This design was run with a modified .lib file in place of the original IHP SG13G2 PDK's. Gate delays, capacitances and power were changed (see the excerpt below), so these are not the results of the original IHP SG13G2. The PDK's .lef, .gds and wire RC files are unchanged.

--- src/rtl/timer_seq_ctrl.sv ---
// Drives a down-counter through R intervals of N+2 cycles (LOAD + N+1 WAIT), ticking once per expiry.
// Requests only accepted in IDLE; response held until resp_rdy. TIMER_SEQ_ABORT_EN adds an abort input.
module timer_seq_ctrl #(
  parameter int CNT_W = 16,
  parameter int REP_W = 8
) (
  input  logic             clk,
  input  logic             rst,
  input  logic             req_val,
  output logic             req_rdy,
  input  logic [CNT_W-1:0] req_len,
  input  logic [REP_W-1:0] req_reps,
  output logic             cnt_load,
  output logic [CNT_W-1:0] cnt_in,
  input  logic             cnt_done,
  output logic             tick,
  output logic             busy,
  output logic             resp_val,
  input  logic             resp_rdy,
  output logic [REP_W-1:0] resp_reps
`ifdef TIMER_SEQ_ABORT_EN
  ,
  input  logic             abort
`endif
);

  localparam logic [1:0] ST_IDLE = 2'd0;
  localparam logic [1:0] ST_LOAD = 2'd1;
  localparam logic [1:0] ST_WAIT = 2'd2;
  localparam logic [1:0] ST_RESP = 2'd3;

  logic [1:0]       state_q, state_d;
  logic [CNT_W-1:0] len_q, len_d;
  logic [REP_W-1:0] reps_left_q, reps_left_d;
  logic [REP_W-1:0] done_cnt_q, done_cnt_d;
  logic             abort_w;

`ifdef TIMER_SEQ_ABORT_EN
  assign abort_w = abort;
`else
  assign abort_w = 1'b0;
`endif

  assign req_rdy   = (state_q == ST_IDLE);
  assign busy      = (state_q != ST_IDLE);
  assign cnt_load  = (state_q == ST_LOAD);
  assign cnt_in    = len_q;
  assign resp_val  = (state_q == ST_RESP);
  assign resp_reps = done_cnt_q;

  always_comb begin
    state_d     = state_q;
    len_d       = len_q;
    reps_left_d = reps_left_q;
    done_cnt_d  = done_cnt_q;
    tick        = 1'b0;
    case (state_q)
      ST_IDLE: begin
        if (req_val) begin
          len_d       = req_len;
          reps_left_d = (req_reps == '0) ? REP_W'(1) : req_reps;
          done_cnt_d  = '0;
          state_d     = ST_LOAD;
        end
      end
      ST_LOAD: begin
        // cnt_done still reflects the previous count here, so it is not looked at
        state_d = abort_w ? ST_RESP : ST_WAIT;
      end
      ST_WAIT: begin
        if (abort_w) begin
          state_d = ST_RESP;
        end else if (cnt_done) begin
          tick        = 1'b1;
          done_cnt_d  = done_cnt_q + REP_W'(1);
          reps_left_d = reps_left_q - REP_W'(1);
          state_d     = (reps_left_q == REP_W'(1)) ? ST_RESP : ST_LOAD;
        end
      end
      ST_RESP: begin
        if (resp_rdy) begin
          state_d = ST_IDLE;
        end
      end
      default: state_d = ST_IDLE;
    endcase
  end

  always_ff @(posedge clk or negedge rst) begin
    if (!rst) begin
      state_q     <= ST_IDLE;
      len_q       <= '0;
      reps_left_q <= '0;
      done_cnt_q  <= '0;
    end else begin
      state_q     <= state_d;
      len_q       <= len_d;
      reps_left_q <= reps_left_d;
      done_cnt_q  <= done_cnt_d;
    end
  end

endmodule

--- config.mk ---
export PLATFORM = ihp-sg13g2
export DESIGN_NAME = timer_seq_ctrl
export DESIGN_NICKNAME = d
export VERILOG_FILES = /design/src/rtl/timer_seq_ctrl.sv
export SDC_FILE = /design/constraint.sdc
export NUM_CORES = 1
export LEC_CHECK = 0
export BUFFER_PORTS_ARGS = -buffer_cell sg13g2_buf_2
export CORE_MARGIN = 18
export CORE_UTILIZATION = 50
export CTS_BUF_LIST = sg13g2_buf_4 sg13g2_buf_8
export DETAILED_ROUTE_END_ITERATION = 10
export HOLD_SLACK_MARGIN = 0.06
export LIB_FILES = /design/modified/sg13g2_stdcell_typ_1p20V_25C.lib
export PLACE_DENSITY = 0.79
export SLEW_MARGIN = 20
export SYNTH_ARGS = -nofsm -noshare
export SYNTH_HDL_FRONTEND = slang
export SYNTH_SLANG_ARGS = --single-unit
--- constraint.sdc ---
create_clock -name clk -period 1 [get_ports clk]
set_input_delay 0.05 -clock clk [delete_from_list [all_inputs] [get_ports clk]]
set_output_delay 0.05 -clock clk [all_outputs]
set_load 0.1 [all_outputs]
--- ihp-sg13g2_excerpts/config.mk ---
# Some lines of ihp-sg13g2/config.mk
# A value set with ?= is a default, which the design's own settings replace.
export DONT_USE_CELLS += \
sg13g2_lgcp_1 \
sg13g2_sighold \
sg13g2_slgcp_1 \
sg13g2_dfrbp_2
export MIN_ROUTING_LAYER    ?= Metal2
export MAX_ROUTING_LAYER    ?= Metal5
--- ihp-sg13g2_excerpts/tech.lef ---
# Some lines of ihp-sg13g2/lef/sg13g2_tech.lef
LAYER Metal1
  TYPE ROUTING ;
  DIRECTION HORIZONTAL ;
  PITCH 0.42 ;
  WIDTH 0.16 ;
END Metal1
LAYER Metal2
  TYPE ROUTING ;
  DIRECTION VERTICAL ;
  PITCH 0.48 ;
  WIDTH 0.20 ;
END Metal2
LAYER Metal3
  TYPE ROUTING ;
  DIRECTION HORIZONTAL ;
  PITCH 0.42 ;
  WIDTH 0.20 ;
END Metal3
LAYER Metal4
  TYPE ROUTING ;
  DIRECTION VERTICAL ;
  PITCH 0.48 ;
  WIDTH 0.20 ;
END Metal4
LAYER Metal5
  TYPE ROUTING ;
  DIRECTION HORIZONTAL ;
  PITCH 0.42 ;
  WIDTH 0.20 ;
END Metal5
# Some lines of ihp-sg13g2/lef/sg13g2_stdcell.lef
SITE CoreSite
  CLASS CORE ;
  SIZE 0.48 BY 3.78 ;
END CoreSite
--- ihp-sg13g2_excerpts/setRC.tcl ---
# Some lines of ihp-sg13g2/setRC.tcl
# Resistance in kohm and capacitance in pF, per um of wire. Final timing uses extracted values instead.
set_layer_rc -layer Metal2 -resistance 2.53519E-03 -capacitance 1.69121E-04
set_layer_rc -layer Metal3 -resistance 1.54329E-03 -capacitance 1.82832E-04
set_layer_rc -layer Metal4 -resistance 6.31424E-04 -capacitance 1.66454E-04
set_layer_rc -layer Metal5 -resistance 6.84051E-04 -capacitance 8.57431E-05
set_wire_rc -signal -resistance 2.07259E-03 -capacitance 1.73072E-04
set_wire_rc -clock -resistance 2.48603E-03 -capacitance 1.44812E-04
--- ihp-sg13g2_excerpts/modified/cells.lib ---
/* Modified .lib (not the original IHP SG13G2 values) */
/* Excerpt of the modified library that the flow read. It holds, for a selection of cell families,
   the type with the most instances after synthesis (run 1). Some cells of the worst setup path
   after layout (run 1) are included. Some of that path's arcs have their delay table, with only the
   index points near the path's slews and loads. Further tables are examples, with their first few
   index points only. Everything else is left out. */
/* /design/modified/sg13g2_stdcell_typ_1p20V_25C.lib (modified) */
library (sg13g2_stdcell_typ_1p20V_25C) {
  delay_model : table_lookup;
  capacitive_load_unit (1,pf);
  leakage_power_unit : "1pW";
  time_unit : "1ns";
  voltage_unit : "1V";
  nom_voltage : 1.2;
  power_lut_template (POWER_7x7ds1) {
    variable_1 : input_transition_time;
    variable_2 : total_output_net_capacitance;
  }
  lu_table_template (TIMING_DELAY_7x7ds1) {
    variable_1 : input_net_transition;
    variable_2 : total_output_net_capacitance;
  }
  power_lut_template (passive_POWER_7x1ds1) {
    variable_1 : input_transition_time;
  }
  cell (sg13g2_a22oi_1) {
    area : 10.8486;
    cell_leakage_power : 130.533;
    pin (Y) {
      direction : "output";
      function : "!((A1*A2)+(B1*B2))";
      timing () {
        related_pin : "A1";
        timing_sense : negative_unate;
        timing_type : combinational;
        cell_rise (TIMING_DELAY_7x7ds1) {
          index_1 ("0.0186, 0.0966, 0.174");
          index_2 ("0.001, 0.0234, 0.039");
          values ( \
            "0.0556976, 0.191116, 0.284013", \
            "0.0844888, 0.225422, 0.318703", \
            "0.10161, 0.253976, 0.348092" \
          );
        }
      }
    }
    pin (A1) {
      direction : "input";
      capacitance : 0.0022346;
      rise_capacitance : 0.00221801;
      fall_capacitance : 0.00225119;
    }
    pin (A2) {
      direction : "input";
      capacitance : 0.0022289;
      rise_capacitance : 0.00226588;
      fall_capacitance : 0.00219192;
    }
    pin (B1) {
      direction : "input";
      capacitance : 0.00218727;
      rise_capacitance : 0.00228604;
      fall_capacitance : 0.0020885;
    }
    pin (B2) {
      direction : "input";
      capacitance : 0.00217108;
      rise_capacitance : 0.00221673;
      fall_capacitance : 0.00212544;
    }
  }
  cell (sg13g2_and2_1) {
    area : 9.072;
    cell_leakage_power : 232.561;
    pin (X) {
      direction : "output";
      function : "(A*B)";
      timing () {
        related_pin : "A";
        timing_sense : positive_unate;
        timing_type : combinational;
        cell_rise (TIMING_DELAY_7x7ds1) {
          index_1 ("0.0186, 0.0966");
          index_2 ("0.001, 0.0234");
          values ( \
            "0.0510491, 0.104013", \
            "0.0758351, 0.129549" \
          );
        }
      }
    }
    pin (A) {
      direction : "input";
      capacitance : 0.0019832;
      rise_capacitance : 0.00198461;
      fall_capacitance : 0.00198178;
    }
    pin (B) {
      direction : "input";
      capacitance : 0.00197817;
      rise_capacitance : 0.00201981;
      fall_capacitance : 0.00193654;
    }
  }
  cell (sg13g2_buf_1) {
    area : 7.2576;
    pin (X) {
      direction : "output";
      function : "A";
      timing () {
        related_pin : "A";
        timing_sense : positive_unate;
        timing_type : combinational;
        cell_fall (TIMING_DELAY_7x7ds1) {
          index_1 ("0.0186, 0.0966");
          index_2 ("0.001, 0.0234, 0.039");
          values ( \
            "0.0516443, 0.105733, 0.139919", \
            "0.0837717, 0.139293, 0.173543" \
          );
        }
      }
    }
    pin (A) {
      direction : "input";
      capacitance : 0.00149384;
      rise_capacitance : 0.0015132;
      fall_capacitance : 0.00147447;
    }
  }
  cell (sg13g2_buf_2) {
    area : 9.072;
    pin (X) {
      direction : "output";
      function : "A";
      timing () {
        related_pin : "A";
        timing_sense : positive_unate;
        timing_type : combinational;
        cell_fall (TIMING_DELAY_7x7ds1) {
          index_1 ("0.0186, 0.0966");
          index_2 ("0.001, 0.0468, 0.078");
          values ( \
            "0.0598267, 0.120117, 0.154552", \
            "0.0953821, 0.156946, 0.191465" \
          );
        }
      }
    }
    pin (A) {
      direction : "input";
      capacitance : 0.00172871;
      rise_capacitance : 0.00175758;
      fall_capacitance : 0.00169984;
    }
  }
  cell (sg13g2_buf_4) {
    area : 14.5152;
    pin (X) {
      direction : "output";
      function : "A";
      timing () {
        related_pin : "A";
        timing_sense : positive_unate;
        timing_type : combinational;
        cell_fall (TIMING_DELAY_7x7ds1) {
          index_1 ("0.0186, 0.0966");
          index_2 ("0.001, 0.0936, 0.156");
          values ( \
            "0.0611957, 0.124113, 0.158818", \
            "0.0978482, 0.161754, 0.196612" \
          );
        }
      }
    }
    pin (A) {
      direction : "input";
      capacitance : 0.00244342;
      rise_capacitance : 0.00254707;
      fall_capacitance : 0.00233977;
    }
  }
  cell (sg13g2_buf_8) {
    area : 23.5872;
    cell_leakage_power : 775.813;
    pin (X) {
      direction : "output";
      function : "A";
      internal_power () {
        related_pin : "A";
        rise_power (POWER_7x7ds1) {
          index_1 ("0.0186, 0.0966, 0.174");
          index_2 ("0.001, 0.1872, 0.312");
          values ( \
            "0.0634783, 0.0707383, 0.0711055", \
            "0.0622279, 0.0672515, 0.0689885", \
            "0.0630093, 0.0662, 0.0665967" \
          );
        }
      }
    }
    pin (A) {
      direction : "input";
      capacitance : 0.00565341;
      rise_capacitance : 0.00574784;
      fall_capacitance : 0.005559;
    }
  }
  cell (sg13g2_dfrbpq_1) {
    area : 48.9888;
    cell_leakage_power : 566.673;
    pin (Q) {
      direction : "output";
      function : "IQ";
      timing () {
        related_pin : "CLK";
        timing_sense : non_unate;
        timing_type : rising_edge;
        cell_fall (TIMING_DELAY_7x7ds1) {
          index_1 ("0.0186, 0.0966");
          index_2 ("0.001, 0.0234");
          values ( \
            "0.163542, 0.221665", \
            "0.203408, 0.261664" \
          );
        }
      }
    }
    pin (CLK) {
      direction : "input";
      capacitance : 0.00240962;
      rise_capacitance : 0.00258333;
      fall_capacitance : 0.00220696;
      internal_power () {
        rise_power (passive_POWER_7x1ds1) {
          index_1 ("0.0186, 0.0966, 0.174");
          values ( \
            "0.0148027, 0.0142851, 0.0143204" \
          );
        }
      }
    }
    pin (D) {
      direction : "input";
      capacitance : 0.00123507;
      rise_capacitance : 0.00122629;
      fall_capacitance : 0.00124386;
    }
    pin (RESET_B) {
      direction : "input";
      capacitance : 0.00442539;
      rise_capacitance : 0.00443403;
      fall_capacitance : 0.00441819;
    }
    ff (IQ,IQN) {
      clear : "RESET_B'";
      clocked_on : "CLK";
      next_state : "D";
    }
  }
  cell (sg13g2_inv_1) {
    area : 5.4432;
    cell_leakage_power : 91.3546;
    pin (Y) {
      direction : "output";
      function : "!(A)";
      timing () {
        related_pin : "A";
        timing_sense : negative_unate;
        timing_type : combinational;
        cell_rise (TIMING_DELAY_7x7ds1) {
          index_1 ("0.0186, 0.0966");
          index_2 ("0.001, 0.0234");
          values ( \
            "0.0146009, 0.0602768", \
            "0.0282817, 0.0904391" \
          );
        }
      }
    }
    pin (A) {
      direction : "input";
      capacitance : 0.00260938;
      rise_capacitance : 0.00265647;
      fall_capacitance : 0.0025623;
    }
  }
  cell (sg13g2_mux2_1) {
    area : 18.144;
    cell_leakage_power : 226.632;
    pin (X) {
      direction : "output";
      function : "(!S*A0)+(S*A1)";
      timing () {
        related_pin : "A0";
        timing_sense : positive_unate;
        timing_type : combinational;
        cell_rise (TIMING_DELAY_7x7ds1) {
          index_1 ("0.0186, 0.0966");
          index_2 ("0.001, 0.0234");
          values ( \
            "0.0544337, 0.103091", \
            "0.0789026, 0.127789" \
          );
        }
      }
      internal_power () {
        related_pin : "S";
        rise_power (POWER_7x7ds1) {
          index_1 ("0.0186, 0.0966");
          index_2 ("0.001, 0.0234");
          values ( \
            "0.0139782, 0.0145643", \
            "0.0138376, 0.014394" \
          );
        }
      }
    }
    pin (A0) {
      direction : "input";
      capacitance : 0.00258591;
      rise_capacitance : 0.0026254;
      fall_capacitance : 0.00254641;
    }
    pin (A1) {
      direction : "input";
      capacitance : 0.00268269;
      rise_capacitance : 0.00272202;
      fall_capacitance : 0.00264336;
    }
    pin (S) {
      direction : "input";
      capacitance : 0.00469679;
      rise_capacitance : 0.00473983;
      fall_capacitance : 0.00465375;
    }
  }
  cell (sg13g2_nand2_1) {
    area : 7.2576;
    cell_leakage_power : 81.2456;
    pin (Y) {
      direction : "output";
      function : "!(A*B)";
      timing () {
        related_pin : "B";
        timing_sense : negative_unate;
        timing_type : combinational;
        cell_rise (TIMING_DELAY_7x7ds1) {
          index_1 ("0.0186, 0.0966, 0.174");
          index_2 ("0.001, 0.0234");
          values ( \
            "0.0248904, 0.0848228", \
            "0.0491024, 0.125465", \
            "0.0619816, 0.158014" \
          );
        }
      }
    }
    pin (A) {
      direction : "input";
      capacitance : 0.00199129;
      rise_capacitance : 0.00202007;
      fall_capacitance : 0.00196251;
    }
    pin (B) {
      direction : "input";
      capacitance : 0.0020549;
      rise_capacitance : 0.00213626;
      fall_capacitance : 0.00197354;
    }
  }
  cell (sg13g2_nor2_1) {
    area : 7.2576;
    cell_leakage_power : 114.434;
    pin (Y) {
      direction : "output";
      function : "!(A+B)";
      timing () {
        related_pin : "A";
        timing_sense : negative_unate;
        timing_type : combinational;
        cell_rise (TIMING_DELAY_7x7ds1) {
          index_1 ("0.0186, 0.0966, 0.174");
          index_2 ("0.001, 0.0234, 0.039");
          values ( \
            "0.0461427, 0.190209, 0.288966", \
            "0.0721717, 0.224444, 0.323533", \
            "0.0863148, 0.254316, 0.354669" \
          );
        }
      }
    }
    pin (A) {
      direction : "input";
      capacitance : 0.00246295;
      rise_capacitance : 0.00243987;
      fall_capacitance : 0.00248604;
    }
    pin (B) {
      direction : "input";
      capacitance : 0.00236444;
      rise_capacitance : 0.00242414;
      fall_capacitance : 0.00230473;
    }
  }
  cell (sg13g2_o21ai_1) {
    area : 9.072;
    cell_leakage_power : 145.636;
    pin (Y) {
      direction : "output";
      function : "!((A1+A2)*B1)";
      timing () {
        related_pin : "A2";
        timing_sense : negative_unate;
        timing_type : combinational;
        cell_fall (TIMING_DELAY_7x7ds1) {
          index_1 ("0.0186, 0.0966");
          index_2 ("0.001, 0.0234");
          values ( \
            "0.0440411, 0.149714", \
            "0.0700735, 0.18899" \
          );
        }
      }
    }
    pin (A1) {
      direction : "input";
      capacitance : 0.00286582;
      rise_capacitance : 0.00294455;
      fall_capacitance : 0.00278708;
    }
    pin (A2) {
      direction : "input";
      capacitance : 0.00283951;
      rise_capacitance : 0.00299841;
      fall_capacitance : 0.00268061;
    }
    pin (B1) {
      direction : "input";
      capacitance : 0.00272819;
      rise_capacitance : 0.00280468;
      fall_capacitance : 0.00265169;
    }
  }
  cell (sg13g2_or4_1) {
    area : 14.5152;
    cell_leakage_power : 135.279;
    pin (X) {
      direction : "output";
      function : "(A+B+C+D)";
      timing () {
        related_pin : "A";
        timing_sense : positive_unate;
        timing_type : combinational;
        cell_rise (TIMING_DELAY_7x7ds1) {
          index_1 ("0.0186, 0.0966, 0.174");
          index_2 ("0.001, 0.0234, 0.039");
          values ( \
            "0.041881, 0.0850584, 0.112453", \
            "0.0685906, 0.111673, 0.139077", \
            "0.0870474, 0.130896, 0.1582" \
          );
        }
      }
    }
    pin (A) {
      direction : "input";
      capacitance : 0.00245846;
      rise_capacitance : 0.00247097;
      fall_capacitance : 0.00244595;
    }
    pin (B) {
      direction : "input";
      capacitance : 0.00237229;
      rise_capacitance : 0.00240564;
      fall_capacitance : 0.00233896;
    }
    pin (C) {
      direction : "input";
      capacitance : 0.00234117;
      rise_capacitance : 0.0023896;
      fall_capacitance : 0.00229275;
    }
    pin (D) {
      direction : "input";
      capacitance : 0.00226318;
      rise_capacitance : 0.00236224;
      fall_capacitance : 0.00216411;
    }
  }
  cell (sg13g2_xor2_1) {
    area : 14.5152;
    cell_leakage_power : 312.341;
    pin (X) {
      direction : "output";
      function : "(A^B)";
      timing () {
        related_pin : "A";
        timing_sense : non_unate;
        timing_type : combinational;
        cell_rise (TIMING_DELAY_7x7ds1) {
          index_1 ("0.0186, 0.0966");
          index_2 ("0.001, 0.0234, 0.039");
          values ( \
            "0.046981, 0.152534, 0.224826", \
            "0.0698717, 0.179014, 0.251542" \
          );
        }
      }
    }
    pin (A) {
      direction : "input";
      capacitance : 0.00471112;
      rise_capacitance : 0.00476719;
      fall_capacitance : 0.00465504;
    }
    pin (B) {
      direction : "input";
      capacitance : 0.0042112;
      rise_capacitance : 0.00427775;
      fall_capacitance : 0.00414465;
    }
  }
}
# results with the modified .lib
==> The excerpt's cells in the synthesized netlist (run 1) <==
{ "synth_cells_by_type": {"columns": ["cell", "count", "area_um2"], "rows": [
  ["dfrbpq_1", 34, 1665.6],
  ["mux2_1", 17, 308.4],
  ["o21ai_1", 12, 108.9],
  ["nor2_1", 12, 87.1],
  ["nand2_1", 9, 65.3],
  ["inv_1", 9, 49.0],
  ["a22oi_1", 6, 65.1],
  ["buf_8", 5, 117.9],
  ["and2_1", 5, 45.4],
  ["xor2_1", 4, 58.1],
  ["or4_1", 2, 29.0],
  ["buf_4", 1, 14.5],
  ["buf_1", 1, 7.3],
  ["types not in the excerpt (19)", 41, 502.6],
  ["total", 158, 3124.2]
]} }

==> Cell delays on the worst setup path of the routed design (run 1) <==
Loads are pin plus wire capacitance. Wire resistance can move a delay away from a plain table lookup.
{ "layout_launch": {"kind": "register -> register", "launch_clk_at_ns": 0.2000} }
{ "layout_path_arcs": {"columns": ["cell", "arc", "edges", "wire_delay_in_ns", "input_slew_ns", "load_cap_pF", "cell_delay_ns"], "rows": [
  ["dfrbpq_1", "CLK to Q", "rise to fall", 0.0000, 0.0358, 0.0150, 0.2087],
  ["buf_4", "A to X", "fall to fall", 0.0002, 0.0575, 0.0295, 0.0989],
  ["nand3b_1", "A_N to Y", "fall to fall", 0.0001, 0.0362, 0.0089, 0.1238],
  ["buf_2", "A to X", "fall to fall", 0.0000, 0.0946, 0.0185, 0.1178],
  ["buf_1", "A to X", "fall to fall", 0.0001, 0.0410, 0.0060, 0.0730],
  ["nor2_1", "A to Y", "fall to rise", 0.0001, 0.0280, 0.0039, 0.0679],
  ["o21ai_1", "A2 to Y", "rise to fall", 0.0000, 0.0606, 0.0031, 0.0685],
  ["nand2_1", "B to Y", "fall to rise", 0.0000, 0.0485, 0.0018, 0.0366]
]} }
{ "layout_path_end": {"arrival_ns": 0.9960, "required_ns": 1.0820, "setup_slack_ns": 0.0860} }

# results with the modified .lib
==> results of run 1 <==
[cells by family (layout without fill, tap and decap cells)]
logic type	Yosys count	count (layout)
AND/OR/NAND/NOR	57	57
flip-flops	34	34
AO/OA/AOI/OAI	27	27
multiplexers	18	18
buffers and inverters	17	125
XOR/XNOR	5	5
[tightest hold or removal path: cells and delay by family]
kind,cells,cell delay (ps)
buf+inv,1,60
simple gates,1,40
compound gates,1,70
[metal layers]
metal   track usage (%)  up-vias  share of wire [%]
Metal2             18.0      676                 51
Metal3             12.1       48                 46
Metal5                0        -                  0
Metal1                -      795                  -
Metal4                0        0                3.6
[final timing paths]
check	endpoint	start	cells after the start	slack [ps]
worst max-delay path	reps_left_q[2]$_DFFE_PN0P_	state_q[0]$_DFFE_PN0P_	7	90
worst min-delay path	reps_left_q[4]$_DFFE_PN0P_	req_reps[4]	3	70
worst max register to register	reps_left_q[2]$_DFFE_PN0P_	state_q[0]$_DFFE_PN0P_	7	90
worst min register to register	cnt_in[2]$_DFFE_PN0P_	cnt_in[2]$_DFFE_PN0P_	1	290
max in group asynchronous	resp_reps[3]$_DFFE_PN0P_	rst	3	310
min in group asynchronous	cnt_in[7]$_DFFE_PN0P_	rst	2	420
[power by group through the flow]
stage	Sequential [mW]	Combinational, mW	Clock (mW)
after floorplan	5.08	1.78	0
after global placement	3.82	3.53	0
after detailed placement	3.84	3.55	0
after CTS	3.81	3.65	1.30
after global routing	3.88	3.96	1.36
final	3.83	3.78	1.28
[registers in the layout (all words and copies together) (netlist names)]
name,cells
resp_reps,8
reps_left_q,8
state_q,2
cnt_in,16
[cell usage after synthesis (all sizes together)]
cell,number
inv,9
nand2b,2
mux2,18
nor2b,3
dfrbpq,34
nand4,4
and2,5
and4,1
xor2,4
or4,2
or3,2
o21ai,12
a21oi,6
nand3,4
nor2,13
nor3,6
xnor2,1
a21o,3
buf,8
nand3b,2
nor4,4
nand2,9
a22oi,6
[final cells by class]
class,count,share of cell area (%)
Timing Repair Buffer,100,24.6
Inverter,9,1.16
Clock buffer,16,5.48
Sequential cell,34,39.5
Multi-Input combinational cell,107,29.3
[repair_timing]
action / in CTS / in global routing
setup buffers: 1 / 3
hold endpoints to repair: 20 / 1
setup endpoints to repair: 1 / 20
resized for setup: 0 / 8
hold buffers: 19 / 1
==> metrics.md, run 1 <==
| Metric | Value |
|---|---|
| Minimum clock period after layout | 914 ps |
| Total chip power | 8.89 mW |
| Final TNS setup | 0 ps |
| Post-layout instance count excluding filler cells | 266 |
| Layout-stage area growth over the synthesis result | 35.6% |
| Simple-gate area share of the yosys netlist | 17.7% |
| Part of the total power dissipated in sequential elements | 43.1% |
| Synthesized cell area | 0.00312 mm² |
| Max-fanout violation count | 0 |
| Critical path's largest stage delay | 210 ps |
| Via density per instance | 5.71 |
| Timing-limited maximum frequency | 1090 MHz |
| Leakage Power | 151 nW |
| Initial core utilization | 52.5% |
| Die area | 0.0132 mm² |
| Number of synthesized register bits | 34 |
| Pint | 6.06 mW |
| IR Drop Worst-Case VDD | 19.8 mV |
| XOR/XNOR Fraction of Synth Area | 2.32% |
| Total of fill cells in the finished design | 260 |
| Remaining global-route overflow | 0 |
| Initial antenna violation count | 0 |
| Power density normalized to cell area | 2100 mW/mm² |
| Number of remaining DRC errors | 0 |
| Number of placed I/O pins | 58 |
| Cell count after synthesis | 158 |
| Pin slew with the least headroom to its limit | 224 ps |
| Routed wire length on Metal4 | 238 µm |
| Main combinational cell family by area after synthesis | simple AND/OR/NAND/NOR gates |
| Slowest-stage cell, CP | sg13g2_dfrbpq_1 |
| Total of buffers placed on input and output ports | 57 |
| Unrepaired setup endpoints after global routing | no |
| Metal2 wire length | 3380 µm |
| Post-synthesis compound-gate area fraction | 8.70% |
| Element type at the critical path end | flip-flop |
| Post-route fraction of the period consumed by the critical path | 91.4% |
| Mapped Avg Cell Area | 19.8 µm² |
| Net switching power | 2.84 mW |
| Req. time, crit path | 1080 ps |
| Root cell of the clock tree | sg13g2_buf_4 |
| Number of DRC markers in iteration 0 | 81 |
| Share of layout cells above drive strength 1 | 33.8% |
| Share of Yosys cell area claimed by the top area cell type | 53.3% |
| Placement-stage worst setup slack | 52.0 ps |
| Area leader, netlist | sg13g2_dfrbpq_1 |
| Routed length per placed instance | 25.2 µm |
| Mapped Nets | 187 |
| Latest clock arrival within the worst-skew pair | 200 ps |
| Clock tree from TritonCTS | done |
| Seq/Total Area, Yosys | 53.3% |
| Critical path buffers and inverters | 3 |
| Most common library cell in the layout ignoring fill and taps | sg13g2_buf_2 |
| Initial DRT Pass Iterations | 4 |
| Post-DP HPWL | 4770 µm |
| Post-CTS clock slew at the launch and capture registers of the worst setup and hold paths | 40 ps |
| H-Tree Level Count | 3 |
| Number of library cell types mapped by synthesis | 32 |
| Part of the total power dissipated in combinational logic | 42.5% |
| First-pass GRT wire length | 10200 µm |
| Number of antenna-violating nets in the routed design | 0 |
| Die width | 115 µm |
| Min-Delay Path Class | input pin to flip-flop |
| Total clock buffers created by CTS | 9 |
| Worst path cell trace | buf_4 -> nand3b_1 -> buf_2 -> buf_1 -> nor2_1 -> o21ai_1 -> nand2_1 |
| Sw frac | 31.9% |
| Number of diodes | 0 |
| Area of all placed cells without fillers | 0.00424 mm² |
| Maximum number of pins on one net before global-route repair | 9 |
| Row count | 20 |
| Smallest setup slack after layout | 86.0 ps |
| Worst hold slack | 73.5 ps |
| Utilization after layout | 71.2% |
| Floorplan core area | 0.00595 mm² |
| Final setup skew | 4.06 ps |
| Worst Setup Path Type | flip-flop to flip-flop |
| Final count of negative-setup-slack endpoints | 0 |
| Number of tap instances | 0 |
| Multiplexer share of the synthesized area | 10.5% |
| Vias in the first global route | 1526 |
| Total count of hold-check failures in the final report | 0 |
| Multi-input combinational cell area | 0.00124 mm² |
| Synth warnings | 1 |
| DIE HEIGHT | 115 µm |
| Num Clock Sinks | 34 |
| Most area-consuming cells after synthesis | sg13g2_dfrbpq_1 (53%), sg13g2_mux2_1 (9.9%), sg13g2_buf_8 (3.8%) |
| Peak fanout along the critical path | 8 |
| Number of buffers on the longest clock path | 2 |
| Max-capacitance violation count | 0 |
| Status | finished clean |
| Final Max Tran Viols | 0 |
| Total placed cells including tap cells | 226 |
| Metal3 wire length | 3070 µm |
| Register cell area after layout | 0.00167 mm² |
| Wire length after detailed routing | 6690 µm |
| Clock share of power | 14.4% |
| Most used cells in the layout excluding fill and tap cells | sg13g2_buf_2 (58), sg13g2_dfrbpq_1 (30), sg13g2_dlygate4sd3_1 (20) |
| Top cell family by delay on the critical path | buffers and inverters |
| Post-layout net count | 290 |
| Global Route Usage Sum | 7.34% |
| Worst EP arrival | 1000 ps |
| RePlAce Congestion | 0.570 |
| Placement Cell Area | 0.00361 mm² |
| Startpoint type of the worst setup path | flip-flop |
| Max_slew headroom | 91.1% |
| Number of vias after detailed routing | 1519 |
(Power assumes the default switching activity.)
==> run 2: changes to the inputs <==
BUFFER_PORTS_ARGS = default   (was -buffer_cell sg13g2_buf_2)
DONT_BUFFER_PORTS = 1   (was default)
PLACE_DENSITY = 0.68   (was 0.79)
# results with the modified .lib
==> metrics.md, run 2 (synthesis results as in run 1) <==
| Metric | Value |
|---|---|
| Num Clock Sinks | 34 (unchanged) |
| Pin slew with the least headroom to its limit | 426 ps (was 224 ps) |
| Final Max Tran Viols | 0 (unchanged) |
| Global Route Usage Sum | 6.78% (was 7.34%) |
| Total of buffers placed on input and output ports | 0 (was 57) |
| Metal2 wire length | 3340 µm (was 3380 µm) |
| Wire length after detailed routing | 6150 µm (was 6690 µm) |
| Total clock buffers created by CTS | 9 (unchanged) |
| Floorplan core area | 0.00595 mm² (unchanged) |
| Utilization after layout | 65.9% (was 71.2%) |
| Latest clock arrival within the worst-skew pair | 200 ps (about the same) |
| Reg-to-reg startpoint | reps_left_q[1]$_DFFE_PN0P_ (was state_q[0]$_DFFE_PN0P_) |
| Leakage Power | 161 nW (was 151 nW) |
| Smallest setup slack after layout | 75.4 ps (was 86.0 ps) |
| Placement Cell Area | 0.00324 mm² (was 0.00361 mm²) |
| Metal3 wire length | 2710 µm (was 3070 µm) |
| Worst hold slack | -47.5 ps (was 73.5 ps) |
| Violated checks | negative hold slack |
| Worst-case reg-to-reg path depth | 4 (was 7) |
| Number of diodes | 0 (unchanged) |
| H-Tree Level Count | 3 (unchanged) |
| Power density normalized to cell area | 2170 mW/mm² (was 2100 mW/mm²) |
| Total count of hold-check failures in the final report | 34 (was 0) |
| Number of DRC markers in iteration 0 | 67 (was 81) |
| Post-CTS clock slew at the launch and capture registers of the worst setup and hold paths | 40 ps (about the same) |
| Placement-stage worst setup slack | 58.9 ps (was 52.0 ps) |
| Post-layout net count | 257 (was 290) |
| Number of remaining DRC errors | 0 (unchanged) |
| Worst path cell trace | nor4_2 -> nand4_1 -> o21ai_1 -> a21oi_2 (was buf_4 -> nand3b_1 -> buf_2 -> buf_1 -> nor2_1 -> o21ai_1 -> nand2_1) |
| Clock tree from TritonCTS | done (unchanged) |
| Area of all placed cells without fillers | 0.00392 mm² (was 0.00424 mm²) |
| Final count of negative-setup-slack endpoints | 0 (unchanged) |
| Maximum number of pins on one net before global-route repair | 35 (was 9) |
| Max-fanout violation count | 0 (unchanged) |
| Number of placed I/O pins | 58 (unchanged) |
| Max_slew headroom | 83.0% (was 91.1%) |
| Status | complete, but fails checks (was finished clean) |
| Remaining global-route overflow | 0 (unchanged) |
| Unrepaired setup endpoints after global routing | no (unchanged) |
| First-pass GRT wire length | 9420 µm (was 10200 µm) |
| Minimum clock period after layout | 925 ps (was 914 ps) |
| Flip-flop count of the largest register after layout | 16 (unchanged) |
| Initial DRT Pass Iterations | 4 (unchanged) |
| Number of antenna-violating nets in the routed design | 0 (unchanged) |
| Most common library cell in the layout ignoring fill and taps | sg13g2_buf_1 (was sg13g2_buf_2) |
| Initial core utilization | 52.5% (unchanged) |
| Number of vias after detailed routing | 1378 (was 1519) |
| Setup slack of the most critical reg-to-reg path | 80 ps (was 90 ps) |
| Critical path's largest stage delay | 240 ps (was 210 ps) |
| Die width | 115 µm (unchanged) |
| Final setup skew | 3.67 ps (was 4.06 ps) |
| Row count | 20 (unchanged) |
| Worst Setup Path Type | flip-flop to flip-flop (unchanged) |
| Timing-limited maximum frequency | 1080 MHz (was 1090 MHz) |
| Layout-stage area growth over the synthesis result | 25.6% (was 35.6%) |
| Initial antenna violation count | 0 (unchanged) |
| R2R Path End | reps_left_q[5]$_DFFE_PN0P_ (was reps_left_q[2]$_DFFE_PN0P_) |
| Number of tap instances | 0 (unchanged) |
| Startpoint type of the worst setup path | flip-flop (unchanged) |
| Via density per instance | 5.94 (was 5.71) |
| Max-capacitance violation count | 0 (unchanged) |
| IR Drop Worst-Case VDD | 12.4 mV (was 19.8 mV) |
| Post-DP HPWL | 4540 µm (was 4770 µm) |
| Share of layout cells above drive strength 1 | 15.1% (was 33.8%) |
| Worst EP arrival | 1000 ps (about the same) |
| Most used cells in the layout excluding fill and tap cells | sg13g2_buf_1 (34), sg13g2_dfrbpq_1 (29), sg13g2_dlygate4sd3_1 (26) (was sg13g2_buf_2 (58), sg13g2_dfrbpq_1 (30), sg13g2_dlygate4sd3_1 (20)) |
| Min-Delay Path Class | input pin to async pin (was input pin to flip-flop) |
| Die area | 0.0132 mm² (unchanged) |
| Root cell of the clock tree | sg13g2_buf_4 (unchanged) |
| Vias in the first global route | 1459 (was 1526) |
| DIE HEIGHT | 115 µm (unchanged) |
| Final TNS setup | 0 ps (unchanged) |
| Number of buffers on the longest clock path | 2 (unchanged) |
| Post-route fraction of the period consumed by the critical path | 92.5% (was 91.4%) |
| Routed length per placed instance | 26.5 µm (was 25.2 µm) |
| RePlAce Congestion | 0.582 (was 0.570) |
| Routed wire length on Metal4 | 91 µm (was 238 µm) |
| Req. time, crit path | 1080 ps (about the same) |
| Slowest-stage cell, CP | sg13g2_dfrbpq_1 (unchanged) |
| Peak fanout along the critical path | 7 (was 8) |
| Element type at the critical path end | flip-flop (unchanged) |
## run 2: metal layers
layer   global-route usage (%)  vias up  share of wire, %
Metal5                       0        -                 0
Metal4                       0        0               1.5
Metal3                    10.6       13                44
Metal2                    17.3      637                54
Metal1                       -      728                 -
## run 2: how the worst max path moves through the flow
stage	to	slack [ps]	depth (start not counted)	startpoint
global placement	cnt_in[8]$_DFFE_PN0P_	110	4	state_q[0]$_DFFE_PN0P_
floorplan	cnt_in[0]$_DFFE_PN0P_	-140	6	state_q[0]$_DFFE_PN0P_
CTS	resp_val	0.8	4	state_q[1]$_DFFE_PN0P_
finish	reps_left_q[5]$_DFFE_PN0P_	80	4	reps_left_q[1]$_DFFE_PN0P_
global route	resp_val	10	4	state_q[1]$_DFFE_PN0P_
detailed placement	resp_reps[6]$_DFFE_PN0P_	60	4	state_q[1]$_DFFE_PN0P_
## run 2: stage by stage
step / power [mW] / instances
after floorplan: 6.86 / 158
after global placement: 7.07 / 188
after detailed placement: 7.14 / 188
after CTS: 8.48 / 229
after global routing: 8.80 / 232
final: 8.50 / 232
## run 2: area by class of cell
| type | instances | area (µm²) |
|---|---|---|
| clock buffers | 15 | 218 |
| flip-flops and latches | 34 | 1670 |
| multi-input cells | 107 | 1230 |
| repair buffers | 67 | 755 |
| fillers | 296 | 2030 |
| inverters | 9 | 49.0 |
## run 2: worst max-delay path, delay by kind of cell (launching register included)
family / cells / cell delay [ps]
compound gates: 2 / 160
flops: 1 / 240
simple gates: 2 / 400
## run 2: timing repair
action,in CTS,in global routing
setup buffers,1,2
resized for setup,1,4
endpoints found under the setup margin,1,5
hold buffers,25,1
endpoints found under the hold margin,58,35
## run 2: power breakdown
group / internal, mW / switching, mW
clock network: 0.935 / 0.297
registers: 3.56 / 0.251
logic: 1.23 / 2.22
total: 5.73 / 2.77
==> run 3: changes to the inputs <==
SETUP_SLACK_MARGIN = 0.3   (was default)
# results with the modified .lib
==> metrics.md, run 3 (synthesis results as in run 1) <==
| Metric | Value |
|---|---|
| Status | complete, but fails checks (unchanged) |
| Violated checks | negative hold slack (unchanged) |
| Top cell family by delay on the critical path | simple AND/OR/NAND/NOR gates (unchanged) |
| Clock share of power | 12.0% (was 14.5%) |
| Total of buffers placed on input and output ports | 0 (unchanged) |
| Flip-flop count of the largest register after layout | 16 (unchanged) |
| Critical path buffers and inverters | 2 (was 0) |
| Reg-to-reg startpoint | state_q[1]$_DFFE_PN0P_ (was reps_left_q[1]$_DFFE_PN0P_) |
| Register cell area after layout | 0.00168 mm² (was 0.00167 mm²) |
| Number of DRC markers in iteration 0 | 80 (was 67) |
| Utilization after layout | 82.3% (was 65.9%) |
| Row count | 20 (unchanged) |
| Post-layout net count | 295 (was 257) |
| Number of remaining DRC errors | 0 (unchanged) |
| Element type at the critical path end | flip-flop (unchanged) |
| Worst hold slack | -47.0 ps (was -47.5 ps) |
| Post-DP HPWL | 4530 µm (was 4540 µm) |
| Number of tap instances | 0 (unchanged) |
| Final count of negative-setup-slack endpoints | 0 (unchanged) |
| Number of vias after detailed routing | 1625 (was 1378) |
| Worst path cell trace | buf_8 -> buf_8 -> nor2b_2 -> nand3_1 -> o21ai_1 -> a22oi_1 (was nor4_2 -> nand4_1 -> o21ai_1 -> a21oi_2) |
| Leakage Power | 139 nW (was 161 nW) |
| Max-fanout violation count | 0 (unchanged) |
| Total of fill cells in the finished design | 179 (was 296) |
| Worst EP arrival | 1000 ps (about the same) |
| Share of layout cells above drive strength 1 | 40.2% (was 15.1%) |
| Slowest-stage cell, CP | sg13g2_dfrbpq_2 (was sg13g2_dfrbpq_1) |
| Initial antenna violation count | 0 (unchanged) |
| Root cell of the clock tree | sg13g2_buf_4 (unchanged) |
| Pin slew with the least headroom to its limit | 265 ps (was 426 ps) |
| Crit path top cell by count | sg13g2_buf_8 |
| Worst Setup Path Type | flip-flop to flip-flop (unchanged) |
| Power density normalized to cell area | 2200 mW/mm² (was 2170 mW/mm²) |
| Floorplan core area | 0.00595 mm² (unchanged) |
| H-Tree Level Count | 3 (unchanged) |
| Post-layout instance count excluding filler cells | 271 (was 232) |
| Metal3 wire length | 3020 µm (was 2710 µm) |
| Global Route Usage Sum | 7.70% (was 6.78%) |
| Post-CTS clock slew at the launch and capture registers of the worst setup and hold paths | 40 ps (about the same) |
| Final TNS setup | 0 ps (unchanged) |
| Final Max Tran Viols | 0 (unchanged) |
| DIE HEIGHT | 115 µm (unchanged) |
| Req. time, crit path | 1070 ps (was 1080 ps) |
| Total count of hold-check failures in the final report | 34 (unchanged) |
| Number of diodes | 0 (unchanged) |
| RePlAce Congestion | 0.557 (was 0.582) |
| R2R Path End | reps_left_q[3]$_DFFE_PN0P_ (was reps_left_q[5]$_DFFE_PN0P_) |
| Part of the total power dissipated in combinational logic | 52.2% (was 40.6%) |
| Worst-case reg-to-reg path depth | 6 (was 4) |
| Wire length after detailed routing | 7620 µm (was 6150 µm) |
| Pint | 7.70 mW (was 5.73 mW) |
| Latest clock arrival within the worst-skew pair | 200 ps (about the same) |
| Post-route fraction of the period consumed by the critical path | 92.8% (was 92.5%) |
| First-pass GRT wire length | 10700 µm (was 9420 µm) |
| Layout-stage area growth over the synthesis result | 56.9% (was 25.6%) |
| IR Drop Worst-Case VDD | 27.9 mV (was 12.4 mV) |
| Timing-limited maximum frequency | 1080 MHz (about the same) |
| Critical path's largest stage delay | 220 ps (was 240 ps) |
| Num Clock Sinks | 34 (unchanged) |
| Via density per instance | 6.00 (was 5.94) |
| Maximum number of pins on one net before global-route repair | 35 (unchanged) |
| Total clock buffers created by CTS | 9 (unchanged) |
| Min-Delay Path Class | input pin to async pin (unchanged) |
| Max_slew headroom | 89.4% (was 83.0%) |
| Total chip power | 10.8 mW (was 8.50 mW) |
| Initial core utilization | 52.5% (unchanged) |
| Initial DRT Pass Iterations | 4 (unchanged) |
| Die width | 115 µm (unchanged) |
| Most used cells in the layout excluding fill and tap cells | sg13g2_buf_4 (39), sg13g2_dlygate4sd3_1 (26), sg13g2_dfrbpq_1 (24), sg13g2_buf_1 (24), sg13g2_mux2_1 (16) (was sg13g2_buf_1 (34), sg13g2_dfrbpq_1 (29), sg13g2_dlygate4sd3_1 (26)) |
| Routed wire length on Metal4 | 480 µm (was 91 µm) |
| Number of placed I/O pins | 58 (unchanged) |
| Routed length per placed instance | 28.1 µm (was 26.5 µm) |
| Number of antenna-violating nets in the routed design | 0 (unchanged) |
| Setup slack of the most critical reg-to-reg path | 70 ps (was 80 ps) |
| Part of the total power dissipated in sequential elements | 35.8% (was 44.9%) |
| Number of buffers on the longest clock path | 2 (unchanged) |
| Multi-input combinational cell area | 0.00132 mm² (was 0.00123 mm²) |
| Max-capacitance violation count | 0 (unchanged) |
| Sw frac | 28.7% (was 32.6%) |
| Net switching power | 3.09 mW (was 2.77 mW) |
| Unrepaired setup endpoints after global routing | yes (was no) |
| Minimum clock period after layout | 928 ps (was 925 ps) |
| Total placed cells including tap cells | 190 (was 188) |
| Most common library cell in the layout ignoring fill and taps | sg13g2_buf_4 (was sg13g2_buf_1) |
| Clock tree from TritonCTS | done (unchanged) |
| Vias in the first global route | 1540 (was 1459) |
| Metal2 wire length | 4120 µm (was 3340 µm) |
| Peak fanout along the critical path | 6 (was 7) |
| Remaining global-route overflow | 0 (unchanged) |
| Startpoint type of the worst setup path | flip-flop (unchanged) |
| Final setup skew | 3.45 ps (was 3.67 ps) |
| # hold bufs at CTS | 26 (was 25) |
| Die area | 0.0132 mm² (unchanged) |
==> run 3: cell types whose count changed in the layout (fill, tap and decap cells not counted), sizes merged <==
cell / before / now
buf: 56 / 95
==> run 3: cell type report <==
| class | instances | area share (%) |
|---|---|---|
| Clock buffer | 16 | 4.74 |
| Inverter | 9 | 1.18 |
| Multi-Input combinational cell | 107 | 26.9 |
| Sequential cell | 34 | 34.4 |
| Timing Repair Buffer | 105 | 32.8 |
==> run 3: worst max path at each step <==
stage                                  start                    endpoint  slack, ps  depth (start not counted)
detailed placement  resp_reps[0]$_DFFE_PN0P_    resp_reps[7]$_DFFE_PN0P_         50                          4
CTS                   state_q[1]$_DFFE_PN0P_                        tick        130                          5
global route          state_q[1]$_DFFE_PN0P_  reps_left_q[5]$_DFFE_PN0P_         40                          6
finish                state_q[1]$_DFFE_PN0P_  reps_left_q[3]$_DFFE_PN0P_         70                          6
floorplan             state_q[0]$_DFFE_PN0P_       cnt_in[0]$_DFFE_PN0P_       -140                          6
global placement    resp_reps[0]$_DFFE_PN0P_    resp_reps[6]$_DFFE_PN0P_        120                          4
==> run 3: power by group through the flow <==
stage / Sequential, mW / Clock [mW] / Combinational (mW)
2_1_floorplan: 5.10 / 0 / 1.80
3_3_place_gp: 3.81 / 0 / 3.31
3_5_place_dp: 3.83 / 0 / 3.36
4_1_cts: 3.84 / 1.30 / 4.63
5_1_grt: 3.91 / 1.36 / 5.83
6_report: 3.86 / 1.29 / 5.63
==> run 3: worst reg2reg max path, stage delays in order, from the launching register on <==
cell and delay [ps]:
sg13g2_dfrbpq_2 220, sg13g2_buf_8 80, sg13g2_buf_8 60, sg13g2_nor2b_2 160, sg13g2_nand3_1 120, sg13g2_o21ai_1 80
sg13g2_a22oi_1 80
==> run 3: timing repair <==
item | 4_1_cts | 5_1_grt
gates resized for setup | 76 | 47
setup buffers | 30 | 9
hold endpoints to repair | 59 | 34
pin swaps | 20 | 16
setup endpoints to repair | 63 | 62
==> run 3: layer usage <==
layer   GRT usage [%]  vias up  share of wire, %
Metal5              0        -                 0
Metal3           10.9       78                40
Metal4          0.257        0               6.3
Metal1              -      810                 -
Metal2           20.9      737                54
==> run 3: per-stage QoR <==
step	area (µm²)	hold slack (ps)	worst slack, ps
floorplan	3180	127	-140
detailed placement	3280	134	53.0
finish	4900	-47.0	71.6
global placement	3280	136	115
CTS	4520	-44.0	130
global route	4900	-63.5	35.2
